<file path="config.mk">
export PLATFORM = ihp-sg13g2
export DESIGN_NAME = cpu_clock_ctrl
export DESIGN_NICKNAME = d
export VERILOG_FILES = /design/src/rtl/clock_pkg.sv /design/src/rtl/button_debouncer.sv /design/src/rtl/cpu_clock_ctrl.sv
export SDC_FILE = /design/constraint.sdc
export NUM_CORES = 1
export LEC_CHECK = 0
export BUFFER_PORTS_ARGS = -buffer_cell sg13g2_buf_2
export CAP_MARGIN = 0
export CORE_MARGIN = 20
export CORE_UTILIZATION = 50
export DETAILED_ROUTE_END_ITERATION = 8
export PLACE_DENSITY = 0.8
export SLEW_MARGIN = 10
export SYNTH_ARGS = -nofsm -noshare
export SYNTH_HDL_FRONTEND = slang
export SYNTH_SLANG_ARGS = --single-unit
export TNS_END_PERCENT = 1
</file>
<file path="constraint.sdc">
create_clock -name clk_in -period 1.4 [get_ports clk_in]
set_clock_uncertainty 0.15 [all_clocks]
set_input_delay 0.28 -clock clk_in [delete_from_list [all_inputs] [get_ports clk_in]]
set_output_delay 0.28 -clock clk_in [all_outputs]
set_load 0.01 [all_outputs]
</file>
<file path="src/rtl/clock_pkg.sv">
// clock_pkg: state and mode encodings shared by the CPU clock controller
package clock_pkg;
    typedef enum logic [1:0] {
        ST_RUN    = 2'd0,
        ST_STEP   = 2'd1,
        ST_HALTED = 2'd2
    } state_t;
    localparam logic MODE_RUN  = 1'b0;
    localparam logic MODE_STEP = 1'b1;
endpackage

</file>
<file path="src/rtl/button_debouncer.sv">
// button_debouncer: accepts a new button level only after it has disagreed with the current one for DEBOUNCE_CYCLES cycles
module button_debouncer
    import clock_pkg::*;
#(
    parameter int DEBOUNCE_CYCLES = 1000
) (
    input  logic clk_in,
    input  logic rst_n,
    input  logic btn_sync,
    output logic level,
    output logic rise
);
    localparam int CW = $clog2(DEBOUNCE_CYCLES + 1);
    localparam logic [CW-1:0] CNT_MAX = CW'(DEBOUNCE_CYCLES - 1);
    logic [CW-1:0] cnt;
    logic level_q;
    // count consecutive disagreeing cycles; any agreeing cycle restarts the count
    always_ff @(posedge clk_in or negedge rst_n) begin
        if (!rst_n) begin
            cnt   <= '0;
            level <= 1'b0;
        end else if (btn_sync == level) begin
            cnt <= '0;
        end else if (cnt == CNT_MAX) begin
            level <= btn_sync;
            cnt   <= '0;
        end else begin
            cnt <= cnt + 1'b1;
        end
    end
    // previous accepted level for rising-edge detection
    always_ff @(posedge clk_in or negedge rst_n) begin
        if (!rst_n) level_q <= 1'b0;
        else        level_q <= level;
    end
    assign rise = level & ~level_q;
endmodule

</file>
<file path="src/rtl/cpu_clock_ctrl.sv">
// cpu_clock_ctrl: turns the divided tick or a debounced step button into a single-cycle CPU clock enable
module cpu_clock_ctrl
    import clock_pkg::*;
#(
    parameter int DEBOUNCE_CYCLES = 1000,
    parameter int CLK_HIGH_CYCLES = 4
) (
    input  logic clk_in,
    input  logic rst_n,
    input  logic tick,
    input  logic step_btn,
    input  logic mode,
    input  logic hlt,
    output logic cpu_clk_en,
    output logic cpu_clk,
    output logic halted
);
    localparam int HW = $clog2(CLK_HIGH_CYCLES + 1);
    localparam logic [HW-1:0] HIGH_LOAD = HW'(CLK_HIGH_CYCLES - 1);
    logic [1:0] tick_s;
    logic [1:0] btn_s;
    logic [1:0] mode_s;
    logic tick_prev;
    logic run_edge;
    logic step_edge;
    logic unused_level;
    logic en_nx;
    logic [HW-1:0] high_cnt;
    state_t state;
    state_t state_nx;
    // two-flop synchronizers for the asynchronous inputs, plus tick history for edge detection
    always_ff @(posedge clk_in or negedge rst_n) begin
        if (!rst_n) begin
            tick_s    <= '0;
            btn_s     <= '0;
            mode_s    <= '0;
            tick_prev <= 1'b0;
        end else begin
            tick_s    <= {tick_s[0], tick};
            btn_s     <= {btn_s[0], step_btn};
            mode_s    <= {mode_s[0], mode};
            tick_prev <= tick_s[1];
        end
    end
    assign run_edge = tick_s[1] & ~tick_prev;
    button_debouncer #(.DEBOUNCE_CYCLES(DEBOUNCE_CYCLES)) u_debouncer (
        .clk_in   (clk_in),
        .rst_n    (rst_n),
        .btn_sync (btn_s[1]),
        .level    (unused_level),
        .rise     (step_edge)
    );
    // state, enable pulse and halt flag registers
    always_ff @(posedge clk_in or negedge rst_n) begin
        if (!rst_n) begin
            state      <= ST_RUN;
            cpu_clk_en <= 1'b0;
            halted     <= 1'b0;
        end else begin
            state      <= state_nx;
            cpu_clk_en <= en_nx;
            halted     <= state_nx == ST_HALTED;
        end
    end
    // next state and next enable; halting lets the current pulse stand but issues no more
    always_comb begin
        state_nx = state;
        en_nx    = 1'b0;
        case (state)
            ST_RUN: begin
                en_nx = run_edge & ~cpu_clk_en;
                if (cpu_clk_en && hlt)        state_nx = ST_HALTED;
                else if (mode_s[1] == MODE_STEP) state_nx = ST_STEP;
            end
            ST_STEP: begin
                en_nx = step_edge & ~cpu_clk_en;
                if (cpu_clk_en && hlt)       state_nx = ST_HALTED;
                else if (mode_s[1] == MODE_RUN) state_nx = ST_RUN;
            end
            ST_HALTED: state_nx = ST_HALTED;
            default:   state_nx = ST_RUN;
        endcase
        if (state_nx == ST_HALTED) en_nx = 1'b0;
    end
    // stretch each enable pulse to CLK_HIGH_CYCLES cycles for the LED; a new pulse reloads
    always_ff @(posedge clk_in or negedge rst_n) begin
        if (!rst_n)              high_cnt <= '0;
        else if (cpu_clk_en)     high_cnt <= HIGH_LOAD;
        else if (high_cnt != '0) high_cnt <= high_cnt - 1'b1;
    end
    assign cpu_clk = cpu_clk_en | (high_cnt != '0);
endmodule

</file>
<file path="ihp-sg13g2_excerpts/config.mk">
# Excerpt of ihp-sg13g2/config.mk
# The design's config.mk overrides what is set with ?=.
export DONT_USE_CELLS += \
sg13g2_lgcp_1 \
sg13g2_sighold \
sg13g2_slgcp_1 \
sg13g2_dfrbp_2
export MIN_ROUTING_LAYER    ?= Metal2
export MAX_ROUTING_LAYER    ?= Metal5
</file>
<file path="ihp-sg13g2_excerpts/tech.lef">
# Excerpt of ihp-sg13g2/lef/sg13g2_tech.lef
LAYER Metal2
  TYPE ROUTING ;
  DIRECTION VERTICAL ;
  PITCH 0.48 ;
  WIDTH 0.20 ;
END Metal2
LAYER Metal3
  TYPE ROUTING ;
  DIRECTION HORIZONTAL ;
  PITCH 0.42 ;
  WIDTH 0.20 ;
END Metal3
LAYER Metal4
  TYPE ROUTING ;
  DIRECTION VERTICAL ;
  PITCH 0.48 ;
  WIDTH 0.20 ;
END Metal4
LAYER Metal5
  TYPE ROUTING ;
  DIRECTION HORIZONTAL ;
  PITCH 0.42 ;
  WIDTH 0.20 ;
END Metal5
# Excerpt of ihp-sg13g2/lef/sg13g2_stdcell.lef
SITE CoreSite
  CLASS CORE ;
  SIZE 0.48 BY 3.78 ;
END CoreSite
</file>
<file path="ihp-sg13g2_excerpts/setRC.tcl">
# Excerpt of ihp-sg13g2/setRC.tcl
# kohm/um and pF/um, for estimates until the routed wires are extracted.
set_layer_rc -layer Metal2 -resistance 2.53519E-03 -capacitance 1.69121E-04
set_layer_rc -layer Metal3 -resistance 1.54329E-03 -capacitance 1.82832E-04
set_layer_rc -layer Metal4 -resistance 6.31424E-04 -capacitance 1.66454E-04
set_layer_rc -layer Metal5 -resistance 6.84051E-04 -capacitance 8.57431E-05
set_wire_rc -signal -resistance 2.07259E-03 -capacitance 1.73072E-04
set_wire_rc -clock -resistance 2.48603E-03 -capacitance 1.44812E-04
</file>
<file path="ihp-sg13g2_excerpts/cells.lib">
/* Parts of the Liberty data used for synthesis and timing (excerpt, values as in the source). It
   holds, for a selection of cell families, the type with the most total area after synthesis of run
   1. Some cells of the worst setup path after synthesis of run 1 are included. Some of that path's
   arcs have their delay table, with only the index points near the path's slews and loads. Where
   several tables fit an arc's edges, the slowest sets its delay; tables that set no delay on this
   path are left out. Other cells, attributes and tables are omitted. */
/* ihp-sg13g2/lib/sg13g2_stdcell_typ_1p20V_25C.lib */
library (sg13g2_stdcell_typ_1p20V_25C) {
  delay_model : table_lookup;
  capacitive_load_unit (1,pf);
  leakage_power_unit : "1pW";
  time_unit : "1ns";
  voltage_unit : "1V";
  nom_temperature : 25;
  nom_voltage : 1.2;
  operating_conditions (sg13g2_stdcell_typ_1p20V_25C) {
    process : 1;
    temperature : 25;
    voltage : 1.2;
  }
  lu_table_template (TIMING_DELAY_7x7ds1) {
    variable_1 : input_net_transition;
    variable_2 : total_output_net_capacitance;
  }
  cell (sg13g2_a221oi_1) {
    area : 14.5152;
    cell_leakage_power : 157.856;
    pin (Y) {
      direction : "output";
      function : "!((A1*A2)+(B1*B2)+C1)";
    }
    pin (A1) {
      direction : "input";
      capacitance : 0.00296655;
    }
    pin (A2) {
      direction : "input";
      capacitance : 0.00300247;
    }
    pin (B1) {
      direction : "input";
      capacitance : 0.00292453;
    }
    pin (B2) {
      direction : "input";
      capacitance : 0.00302059;
    }
    pin (C1) {
      direction : "input";
      capacitance : 0.0028559;
    }
  }
  cell (sg13g2_dfrbpq_1) {
    area : 48.9888;
    cell_leakage_power : 510.516;
    pin (Q) {
      direction : "output";
      function : "IQ";
      timing () {
        related_pin : "CLK";
        timing_sense : non_unate;
        timing_type : rising_edge;
        cell_rise (TIMING_DELAY_7x7ds1) {
          index_1 ("0.0186, 0.0966, 0.174");
          index_2 ("0.001, 0.0234");
          values ( \
            "0.156312, 0.221556", \
            "0.193883, 0.259702", \
            "0.219552, 0.28525" \
          );
        }
      }
    }
    pin (CLK) {
      direction : "input";
      capacitance : 0.00276968;
    }
    pin (D) {
      direction : "input";
      capacitance : 0.00141962;
    }
    pin (RESET_B) {
      direction : "input";
      capacitance : 0.00508666;
    }
    ff (IQ,IQN) {
      clear : "RESET_B'";
      clocked_on : "CLK";
      next_state : "D";
    }
  }
  cell (sg13g2_mux2_1) {
    area : 18.144;
    pin (X) {
      direction : "output";
      function : "(!S*A0)+(S*A1)";
      timing () {
        related_pin : "S";
        timing_sense : negative_unate;
        timing_type : combinational;
        when : "(A0 * !A1)";
        cell_fall (TIMING_DELAY_7x7ds1) {
          index_1 ("0.0966, 0.174, 0.3294");
          index_2 ("0.001, 0.0234");
          values ( \
            "0.171992, 0.237997", \
            "0.193266, 0.259153", \
            "0.223782, 0.289763" \
          );
        }
      }
    }
    pin (A0) {
      direction : "input";
      capacitance : 0.00278055;
    }
    pin (A1) {
      direction : "input";
      capacitance : 0.00288461;
    }
    pin (S) {
      direction : "input";
      capacitance : 0.00505031;
    }
  }
  cell (sg13g2_nand2b_1) {
    area : 9.072;
    cell_leakage_power : 128.618;
    pin (Y) {
      direction : "output";
      function : "!(!A_N*B)";
    }
    pin (A_N) {
      direction : "input";
      capacitance : 0.00224218;
    }
    pin (B) {
      direction : "input";
      capacitance : 0.00302537;
    }
  }
  cell (sg13g2_nand4_1) {
    area : 10.8864;
    pin (Y) {
      direction : "output";
      function : "!(A*B*C*D)";
      timing () {
        related_pin : "D";
        timing_sense : negative_unate;
        timing_type : combinational;
        cell_fall (TIMING_DELAY_7x7ds1) {
          index_1 ("0.0966, 0.174, 0.3294");
          index_2 ("0.001, 0.0234");
          values ( \
            "0.108794, 0.289985", \
            "0.1265, 0.313436", \
            "0.15249, 0.354015" \
          );
        }
      }
    }
    pin (A) {
      direction : "input";
      capacitance : 0.00287103;
    }
    pin (B) {
      direction : "input";
      capacitance : 0.00301034;
    }
    pin (C) {
      direction : "input";
      capacitance : 0.00302907;
    }
    pin (D) {
      direction : "input";
      capacitance : 0.00299934;
    }
  }
  cell (sg13g2_nor4_2) {
    area : 21.7728;
    pin (Y) {
      direction : "output";
      function : "!(A+B+C+D)";
      timing () {
        related_pin : "C";
        timing_sense : negative_unate;
        timing_type : combinational;
        cell_rise (TIMING_DELAY_7x7ds1) {
          index_1 ("0.0966, 0.174");
          index_2 ("0.001, 0.0468");
          values ( \
            "0.115165, 0.392629", \
            "0.13108, 0.416917" \
          );
        }
      }
    }
    pin (A) {
      direction : "input";
      capacitance : 0.00575888;
    }
    pin (B) {
      direction : "input";
      capacitance : 0.00571716;
    }
    pin (C) {
      direction : "input";
      capacitance : 0.00567206;
    }
    pin (D) {
      direction : "input";
      capacitance : 0.00553397;
    }
  }
  cell (sg13g2_or3_1) {
    area : 12.7008;
    cell_leakage_power : 121.923;
    pin (X) {
      direction : "output";
      function : "(A+B+C)";
    }
    pin (A) {
      direction : "input";
      capacitance : 0.00259423;
    }
    pin (B) {
      direction : "input";
      capacitance : 0.00252763;
    }
    pin (C) {
      direction : "input";
      capacitance : 0.00240308;
    }
  }
}
</file>
; Use of the excerpt's cells after synthesis of run 1
[synth_cell_usage]
columns = lib_cell, n, area_um2
row1 = dfrbpq_1, 25, 1224.7
row2 = a221oi_1, 6, 87.1
row3 = nand2b_1, 9, 81.6
row4 = or3_1, 5, 63.5
row5 = mux2_1, 2, 36.3
row6 = nand4_1, 3, 32.7
row7 = nor4_2, 1, 21.8
row8 = other types (17), 42, 408.2
row9 = total, 93, 1955.9

; Slew, load and delay along the worst setup path after synthesis of run 1
; OpenSTA, ideal clock, no wires.
[synth_launch]
path_kind = register to register
launch_clock_arrival_ns = 0.0000
[synth_arcs]
columns = lib_cell, arc, edges, input_slew_ns, output_load_pF, arc_delay_ns, t_out_ns
row1 = dfrbpq_1, CLK->Q, rise->rise, 0.0000, 0.0231, 0.2116, 0.2116
row2 = nand4_1, D->Y, rise->fall, 0.1020, 0.0114, 0.1947, 0.4064
row3 = nor4_2, C->Y, fall->rise, 0.1632, 0.0081, 0.1730, 0.5794
row4 = mux2_1, S->X, rise->fall, 0.1424, 0.0014, 0.1858, 0.7652
[synth_path_end]
arrival_ns = 0.7652
required_time_ns = 1.1281
setup_slack_ns = 0.3628

==> results of run 1 <==
==> stage by stage <==
step,util,area (sq um),cells,worst slack (ps)
4_1_cts,0.598,2100,113,199
6_report,0.612,2150,116,198
5_1_grt,0.612,2150,116,97.8
2_1_floorplan,-,1960,93,363
3_5_place_dp,0.581,2040,105,219
3_3_place_gp,0.581,2040,105,285
==> registers in the layout, indices dropped and copies added (netlist names) <==
register             cells
high_cnt                 3
tick_prev                1
cpu_clk_en               1
tick_s                   2
u_debouncer.level        1
mode_s                   2
u_debouncer.level_q      1
u_debouncer.cnt         10
btn_s                    2
halted                   1
state                    1
==> metal layers <==
metal / vias to the layer above / track usage / part of all wire
Metal4: 0 / 0 / 0.033
Metal1: 395 / - / -
Metal5: - / 0 / 0
Metal3: 27 / 0.0530 / 0.38
Metal2: 326 / 0.0942 / 0.58
==> synthesized netlist by cell type, types with 2 or more instances <==
| library cell | instances | area [sq um] |
|---|---|---|
| inv_1 | 3 | 16.3 |
| nor3_1 | 3 | 27.2 |
| nand2_1 | 5 | 36.3 |
| xnor2_1 | 2 | 29.0 |
| o21ai_1 | 5 | 45.4 |
| or3_1 | 5 | 63.5 |
| and2_1 | 2 | 18.1 |
| nand2b_1 | 9 | 81.6 |
| dfrbpq_1 | 25 | 1220 |
| nand3_1 | 3 | 27.2 |
| nand4_1 | 3 | 32.7 |
| nand3b_1 | 2 | 25.4 |
| xor2_1 | 3 | 43.5 |
| nor2_1 | 7 | 50.8 |
| mux2_1 | 2 | 36.3 |
| a221oi_1 | 6 | 87.1 |
==> power groups by stage <==
stage,Combinational (mW),Clock [mW],Sequential (mW)
after floorplan,0.0112,0,0.988
after global placement,0.0276,0,0.989
after detailed placement,0.0288,0,0.990
after CTS,0.0291,0.223,0.971
after global routing,0.0368,0.243,0.971
final,0.0338,0.219,0.972
==> cell families (layout without fill, tap and decap cells) <==
group / after synthesis / in the layout / share of synthesized area
XOR/XNOR: 5 / 5 / 0.0371
buffers and inverters: 5 / 28 / 0.0250
flip-flops: 25 / 25 / 0.626
AND/OR/NAND/NOR: 44 / 44 / 0.221
AO/OA/AOI/OAI: 12 / 12 / 0.0724
multiplexers: 2 / 2 / 0.0186
==> cells in the final DEF (no fill, tap or decap), types with 5 or more instances in the layout <==
cell and instances:
a221oi_1 6, buf_1 6, buf_2 13, dfrbpq_1 25
inv_1 6, nand2_1 5, nand2b_1 9, nor2_1 7
o21ai_1 5, or3_1 5
==> area by class of cell <==
type / instances / area, sq um / share of cell area
clock inverter: 3 / 16.3 / 0.00759
timing repair buffer: 17 / 165 / 0.0768
inverter: 3 / 16.3 / 0.00759
sequential: 25 / 1220 / 0.570
clock buffer: 5 / 45.4 / 0.0211
multi-input combinational: 63 / 682 / 0.317
==> final timing paths <==
| check | startpoint | to | slack, ps | cells past startpoint |
|---|---|---|---|---|
| max | u_debouncer.cnt[0] | u_debouncer.cnt[8] | 200 | 3 |
| min | tick_s[0] | tick_s[1] | 50 | 0 |
| max reg2reg | u_debouncer.cnt[0] | u_debouncer.cnt[8] | 200 | 3 |
| min reg2reg | tick_s[0] | tick_s[1] | 50 | 0 |
| max in group asynchronous | rst_n | high_cnt[1] | 710 | 2 |
| min in group asynchronous | rst_n | mode_s[0] | 160 | 1 |
==> impl_metrics.json, run 1 <==
{
  "wl_per_cell_microns": 22.0,
  "cp_data_required_time_ps": 1310,
  "ys_seq_area_frac": 0.626,
  "area_growth_pct": 9.93,
  "crit_type": "flip-flop to flip-flop",
  "crit_buf_inv": 0,
  "clk_latency_ps": 190,
  "grt_pass1_wl_mm": 4.17,
  "synth_top_flop_cell": "dfrbpq_1",
  "pwr-share-comb": 0.028,
  "port_buffers": 8,
  "num_vias": 748,
  "fmax_mhz": 832,
  "root_buffer": "buf_2",
  "drt-pass1-iter-count": 4,
  "syn_avg_cell_area_sq_um": 21.0,
  "vias_per_cell": 6.45,
  "cts_resized": 0,
  "core_sq_um": 3510,
  "metal3_wirelength_microns": 980,
  "grt_pass1_vias": 726,
  "die_x_microns": 103,
  "cellPowerDensity_nw_per_um2": 570,
  "intPower_mw": 1.06,
  "hold_viol_final": 0,
  "h-tree-depth": 2,
  "die_h_microns": 103,
  "status": "finished clean",
  "clk_pin_slew_ps": 70,
  "slew_violations": 0,
  "synth_cell_types": 24,
  "max_cap_viol_count": 0,
  "cts.sinks": 25,
  "ys_warn_count": 1,
  "setup_tns_ps": 0,
  "routabilityCongestion": 0.473,
  "synth.cell_area_sq_um": 1960,
  "drive_above_1_share": 0.121,
  "synth-seq-cells": 25,
  "fanout_violations": 0,
  "cp_max_fo": 8,
  "cp.arrival_ps": 1110,
  "tap_cells": 0,
  "metal4_length_microns": 85,
  "cp_slowest_cell": "nand3_1",
  "std_cell_rows": 15,
  "switching_share": 0.136,
  "ant_nets": 0,
  "place_hpwl_mm": 1.97,
  "fin_crit_sh": 0.858,
  "seq_power_share": 0.794,
  "relSlewSlack": 0.886,
  "grt_overflow_total": 0,
  "syn_nets": 99,
  "clkPwrFrac": 0.179,
  "worst_hold_slack_ps": 49.8,
  "grt_max_degree": 9,
  "slowest_delay_ps": 290,
  "numCtsBuffers": 5,
  "wl_mm": 2.55,
  "rsz0062_at_grt": "false",
  "cts_tree": "built",
  "antenna_found_initial": 0,
  "crit_path_cell_trace": "nand3_1 > or3_1 > a221oi_1",
  "synth_cells": 93,
  "finalCriticalPeriod_ps": 1200,
  "power.static_leakage_nw": 96.6,
  "setup_viol": 0,
  "dieArea_sq_um": 10500,
  "start_kind": "flip-flop",
  "grt.total_usage": 0.0355,
  "clk_path_buf_depth": 2,
  "post-route-drc-count": 0,
  "power.total_mw": 1.22,
  "p_sw_mw": 0.167,
  "hp-class": "flip-flop to flip-flop",
  "cts_setup_buffers": 0,
  "nFillCells": 168,
  "start_util": 0.557,
  "pin_count": 9,
  "holdBufCountCts": 0,
  "wl_metal2_mm": 1.48,
  "drt_iter0_drc": 83,
  "nets": 121,
  "ir_worst_vdd_mv": 6.24,
  "cpLargestDelayFamily": "simple AND/OR/NAND/NOR gates",
  "worst_slew_pin_slew_ps": 285,
  "end_kind": "flip-flop",
  "num_antenna_cells": 0
}
Note: power is estimated with default switching activity, not from simulation.
==> run 2, diff against run 1 <==
--- a/config.mk
+++ b/config.mk
@@ -10,7 +10,7 @@
 export CORE_MARGIN = 20
 export CORE_UTILIZATION = 50
 export DETAILED_ROUTE_END_ITERATION = 8
-export PLACE_DENSITY = 0.8
+export PLACE_DENSITY = 0.83
 export SLEW_MARGIN = 10
 export SYNTH_ARGS = -nofsm -noshare
 export SYNTH_HDL_FRONTEND = slang
==> constraint.sdc (replaced) <==
create_clock -name clk_in -period 1.1 [get_ports clk_in]
set_clock_uncertainty 0.15 [all_clocks]
set_input_delay 0.22 -clock clk_in [delete_from_list [all_inputs] [get_ports clk_in]]
set_output_delay 0.22 -clock clk_in [all_outputs]
set_load 0.01 [all_outputs]
==> run 2 against run 1 <==
  * Final cell count increased by 9.5%
  * Worst hold slack improved by 5.7 ps
  * Combinational power increased by 49%
  * Critical path type unchanged
  * Largest cell class unchanged
==> impl_metrics.json, run 2 (synthesis results as in run 1) <==
{
  "status": "finished clean",
  "core_sq_um": 3510,
  "area_growth_pct": 15.7,
  "cts.sinks": 25,
  "drt-pass1-iter-count": 4,
  "p_sw_mw": 0.224,
  "wl_metal2_mm": 1.67,
  "top_register": "u_debouncer.cnt",
  "r2r-start": "u_debouncer.cnt[2]",
  "clk_latency_ps": 200,
  "hold_depth": 0,
  "largest_registers": "u_debouncer.cnt (10), high_cnt (3)",
  "power.total_mw": 1.57,
  "reg2reg_slack_ps": 40,
  "grt_pass1_vias": 789,
  "end_kind": "flip-flop",
  "layout_commonest_cell": "buf_2",
  "cellPowerDensity_nw_per_um2": 696,
  "setup_slack_ps": 38.5,
  "clkPwrFrac": 0.184,
  "wl_per_cell_microns": 22.8,
  "relSlewSlack": 0.926,
  "tap_cells": 0,
  "pwr-share-comb": 0.032,
  "worst_slew_pin_slew_ps": 187,
  "whs_endpoint": "tick_prev",
  "numCtsBuffers": 5,
  "post-route-drc-count": 0,
  "dieArea_sq_um": 10500,
  "std_cell_rows": 15,
  "die_h_microns": 103,
  "dpl_worst_slack_ps": 8.12,
  "die_x_microns": 103,
  "fmax_mhz": 942,
  "intPower_mw": 1.35,
  "num_vias": 814,
  "setup_tns_ps": 0,
  "metal4_length_microns": 65,
  "vias_per_cell": 6.41,
  "grt.total_usage": 0.0391,
  "grt_pass1_wl_mm": 4.56,
  "largest_reg_flops": 10,
  "start_util": 0.557,
  "fanout_violations": 0,
  "drt_iter0_drc": 70,
  "reg2reg_depth": 4,
  "min-delay-start": "tick_s[1]",
  "max_cap_viol_count": 0,
  "ant_nets": 0,
  "grt_overflow_total": 0,
  "grt_max_degree": 9,
  "cp.arrival_ps": 980,
  "port_buffers": 8,
  "switching_share": 0.142,
  "seq_power_share": 0.784,
  "wl_mm": 2.90,
  "num_antenna_cells": 0,
  "hold_viol_final": 0,
  "nets": 132,
  "start_kind": "flip-flop",
  "drive_above_1_share": 0.236,
  "power.static_leakage_nw": 93.5,
  "h-tree-depth": 2,
  "cts_tree": "built",
  "final_util": 0.644,
  "cp_data_required_time_ps": 1020,
  "clk_pin_slew_ps": 80,
  "rsz0062_at_grt": "true",
  "root_buffer": "buf_2",
  "cp_max_fo": 5,
  "setup_viol": 0,
  "ir_worst_vdd_mv": 4.17,
  "place_hpwl_mm": 1.98,
  "slew_violations": 0,
  "finalCriticalPeriod_ps": 1060,
  "hp-class": "flip-flop to flip-flop",
  "clk_path_buf_depth": 2,
  "r2r_end": "u_debouncer.cnt[5]",
  "metal3_wirelength_mm": 1.16,
  "routabilityCongestion": 0.496,
  "antenna_found_initial": 0,
  "fin_crit_sh": 0.965,
  "pin_count": 9,
  "most-common-layout-cells": "buf_2 (18), dfrbpq_1 (16), buf_1 (12)",
  "crit_type": "flip-flop to flip-flop"
}
==> run 2: timing repair <==
action,4_1_cts,5_1_grt
setup buffers,0,7
pin swaps,2,5
endpoints found under the hold margin,3,0
setup endpoints to repair,2,8
gates resized for setup,1,11
hold buffers,3,0
==> run 2: metal layers <==
layer   share of wire  track usage  vias up
Metal5              0            0        -
Metal4          0.022            0        0
Metal3           0.40       0.0588       17
Metal1              -            -      416
Metal2           0.58        0.103      381
==> run 2: worst max-delay path by stage <==
stage / startpoint / endpoint / slack [ps] / cells past startpoint
floorplan: u_debouncer.cnt[0] / u_debouncer.level / 60 / 3
global placement: u_debouncer.cnt[5] / u_debouncer.level / 70 / 3
detailed placement: u_debouncer.cnt[5] / u_debouncer.level / 8 / 3
CTS: high_cnt[0] / cpu_clk / 3 / 3
global route: u_debouncer.cnt[1] / u_debouncer.cnt[5] / -30 / 4
finish: u_debouncer.cnt[2] / u_debouncer.cnt[5] / 40 / 4
==> run 2: final cells by class <==
cell class	instances	area, sq um
clock buffer	5	45.4
clock inverter	3	16.3
fill	151	1250
multi-input combinational	63	689
sequential	25	1240
inverter	3	16.3
timing repair buffer	28	254
==> run 2: power by group through the flow <==
stage / registers (mW) / logic [mW] / clock network, mW
after floorplan: 1.26 / 0.0143 / 0
after global placement: 1.26 / 0.0409 / 0
after detailed placement: 1.26 / 0.0429 / 0
after CTS: 1.23 / 0.0496 / 0.291
after global routing: 1.23 / 0.0557 / 0.322
final: 1.23 / 0.0505 / 0.289
==> run 2: metrics by stage <==
step | area [sq um] | cells | hold WS (ps)
after floorplan | 1960 | 93 | 33.6
after global placement | 2080 | 109 | 34.9
after detailed placement | 2080 | 109 | 34.2
after CTS | 2190 | 120 | 57.9
after global routing | 2260 | 127 | 49.8
final | 2260 | 127 | 55.4
==> run 2: worst max-delay path, stage by stage (launching register included) <==
cell      delay, ps
dfrbpq_2        230
nand4_1         150
buf_1           110
nor2_1          150
a221oi_1        130
==> run 3, diff against run 2 <==
--- a/config.mk
+++ b/config.mk
@@ -9,6 +9,7 @@
 export CAP_MARGIN = 0
 export CORE_MARGIN = 20
 export CORE_UTILIZATION = 50
+export CTS_CLUSTER_SIZE = 8
 export DETAILED_ROUTE_END_ITERATION = 8
 export PLACE_DENSITY = 0.83
 export SLEW_MARGIN = 10
==> constraint.sdc (replaced) <==
create_clock -name clk_in -period 1.1 [get_ports clk_in]
set_clock_uncertainty 0.15 [all_clocks]
set_input_delay 0.055 -clock clk_in [delete_from_list [all_inputs] [get_ports clk_in]]
set_output_delay 0.055 -clock clk_in [all_outputs]
set_load 0.01 [all_outputs]
==> run 3 against run 2 <==
  * Flip-flop and latch count unchanged
  * Die area unchanged
  * Clock power down 4%
  * Count of clock-buffer cells in the layout unchanged
  * Worst hold slack worse by 3.2 ps
  * Critical endpoint is now u_debouncer.level
  * Largest cell class unchanged
==> impl_metrics.json, run 3 (synthesis results as in run 1) <==
{
  "use_metal3": 0.0585,
  "area_growth_pct": 15.9,
  "antenna_found_initial": 0,
  "clk_path_buf_depth": 2,
  "cp_max_fo": 5,
  "core_sq_um": 3510,
  "crit_type": "flip-flop to flip-flop",
  "layout_commonest_cell": "dfrbpq_1",
  "hold_viol_final": 0,
  "ir_worst_vdd_mv": 7.63,
  "place_hpwl_mm": 2.10,
  "setup_viol": 0,
  "status": "finished clean",
  "vias_per_cell": 6.48,
  "place_area_sq_um": 2070,
  "post-route-drc-count": 0,
  "root_buffer": "buf_2",
  "cp_slowest_cell": "dfrbpq_2",
  "tap_cells": 0,
  "port_buffers": 8,
  "fin_crit_sh": 0.986,
  "num_vias": 803,
  "num_antenna_cells": 0,
  "clk_pin_slew_ps": 80,
  "worst_slew_pin_slew_ps": 232,
  "top_register": "u_debouncer.cnt",
  "metal4_length_microns": 212,
  "crit_path_cell_trace": "nand3_1 > nor4_2 > mux2_1",
  "fin_area_sq_um": 2270,
  "die_x_microns": 103,
  "nets": 129,
  "cp.arrival_ps": 1010,
  "start_kind": "flip-flop",
  "end_kind": "flip-flop",
  "rsz0062_at_grt": "true",
  "drive_above_1_share": 0.210,
  "power.static_leakage_nw": 91.6,
  "fanout_violations": 0,
  "hp-class": "flip-flop to flip-flop",
  "cellPowerDensity_nw_per_um2": 693,
  "grt_util_metal2": 0.118,
  "slowest_delay_ps": 230,
  "largest_reg_flops": 10,
  "clk_latency_ps": 200,
  "grt_pass1_wl_mm": 5.03,
  "numCtsBuffers": 5,
  "setup_tns_ps": 0,
  "cts.sinks": 25,
  "wl_mm": 3.10,
  "max_cap_viol_count": 0,
  "dieArea_sq_um": 10500,
  "start_util": 0.557,
  "wl_per_cell_microns": 25.0,
  "drt_iter0_drc": 45,
  "finalCriticalPeriod_ps": 1090,
  "ant_nets": 0,
  "pin_count": 9,
  "routabilityCongestion": 0.497,
  "most-common-layout-cells": "dfrbpq_1 (18), buf_2 (14), buf_1 (10)",
  "h-tree-depth": 2,
  "grt_pass1_vias": 808,
  "slew_violations": 0,
  "relSlewSlack": 0.908,
  "die_h_microns": 103,
  "cp_data_required_time_ps": 1030,
  "cts_tree": "built",
  "metal4_usage": 0.00594,
  "fmax_mhz": 922,
  "grt.total_usage": 0.0433,
  "grt_max_degree": 9,
  "largest_registers": "u_debouncer.cnt (10), high_cnt (3)",
  "grt.busiest_layer": "Metal2",
  "grt_overflow_total": 0,
  "std_cell_rows": 15,
  "drt-pass1-iter-count": 4,
  "wl_metal2_mm": 1.75,
  "metal3_wirelength_mm": 1.13
}
==> run 3: cell count changes in the layout (fill, tap and decap cells not counted), sizes merged <==
cell	previous run	this run
dlygate4sd3	3	5
buf	30	25
==> run 3: routing by layer <==
metal   up-vias  share of wire
Metal5        -              0
Metal4        0          0.068
Metal3       37           0.37
Metal2      354           0.57
Metal1      412              -
==> run 3: timing repair <==
| action | CTS | global route |
|---|---|---|
| pin swaps | 1 | 4 |
| resized for setup | 4 | 8 |
| setup endpoints to repair | 2 | 7 |
| hold buffers | 5 | 0 |
| endpoints found under the hold margin | 8 | 0 |
| setup buffers | 1 | 1 |
==> run 3: worst paths after layout <==
path | slack (ps) | from | endpoint | depth (start not counted)
min in group asynchronous | 280 | rst_n | btn_s[0] | 2
worst max-delay path | 10 | u_debouncer.cnt[6] | u_debouncer.level | 3
max in group asynchronous | 200 | rst_n | tick_s[1] | 3
worst max register to register | 10 | u_debouncer.cnt[6] | u_debouncer.level | 3
worst min register to register | 50 | tick_s[0] | tick_s[1] | 0
worst min-delay path | 50 | tick_s[0] | tick_s[1] | 0
==> run 3: final cells by class <==
type / instances / area (sq um)
Clock buffer: 5 / 45.4
Clock inverter: 3 / 16.3
Fill cell: 158 / 1240
Inverter: 3 / 16.3
Multi-Input combinational cell: 63 / 700
Sequential cell: 25 / 1240
Timing Repair Buffer: 25 / 250
==> run 3: worst max-delay path, delay by kind of cell (launching register included) <==
family	cells	cell delay, ps
and+or+nand+nor	2	390
muxes	1	190
DFF	1	230
==> run 3: through the flow <==
stage          total power [mW]  hold WS, ps  setup WS [ps]  utilization  cells
3_5_place_dp               1.30        -3.96          -19.7        0.590    109
3_3_place_gp               1.30        -4.09           71.3        0.590    109
2_1_floorplan              1.27        -62.8           62.8            -     93
6_report                   1.57         52.3           14.9        0.645    124
4_1_cts                    1.57         55.2           2.15        0.635    123
5_1_grt                    1.61         59.7          -51.8        0.645    124
==> run 3: where the power goes <==
part           internal (mW)  switching (mW)
combinational         0.0272          0.0273
clock                 0.0996           0.178
sequential              1.23         0.00933
total                   1.35           0.215
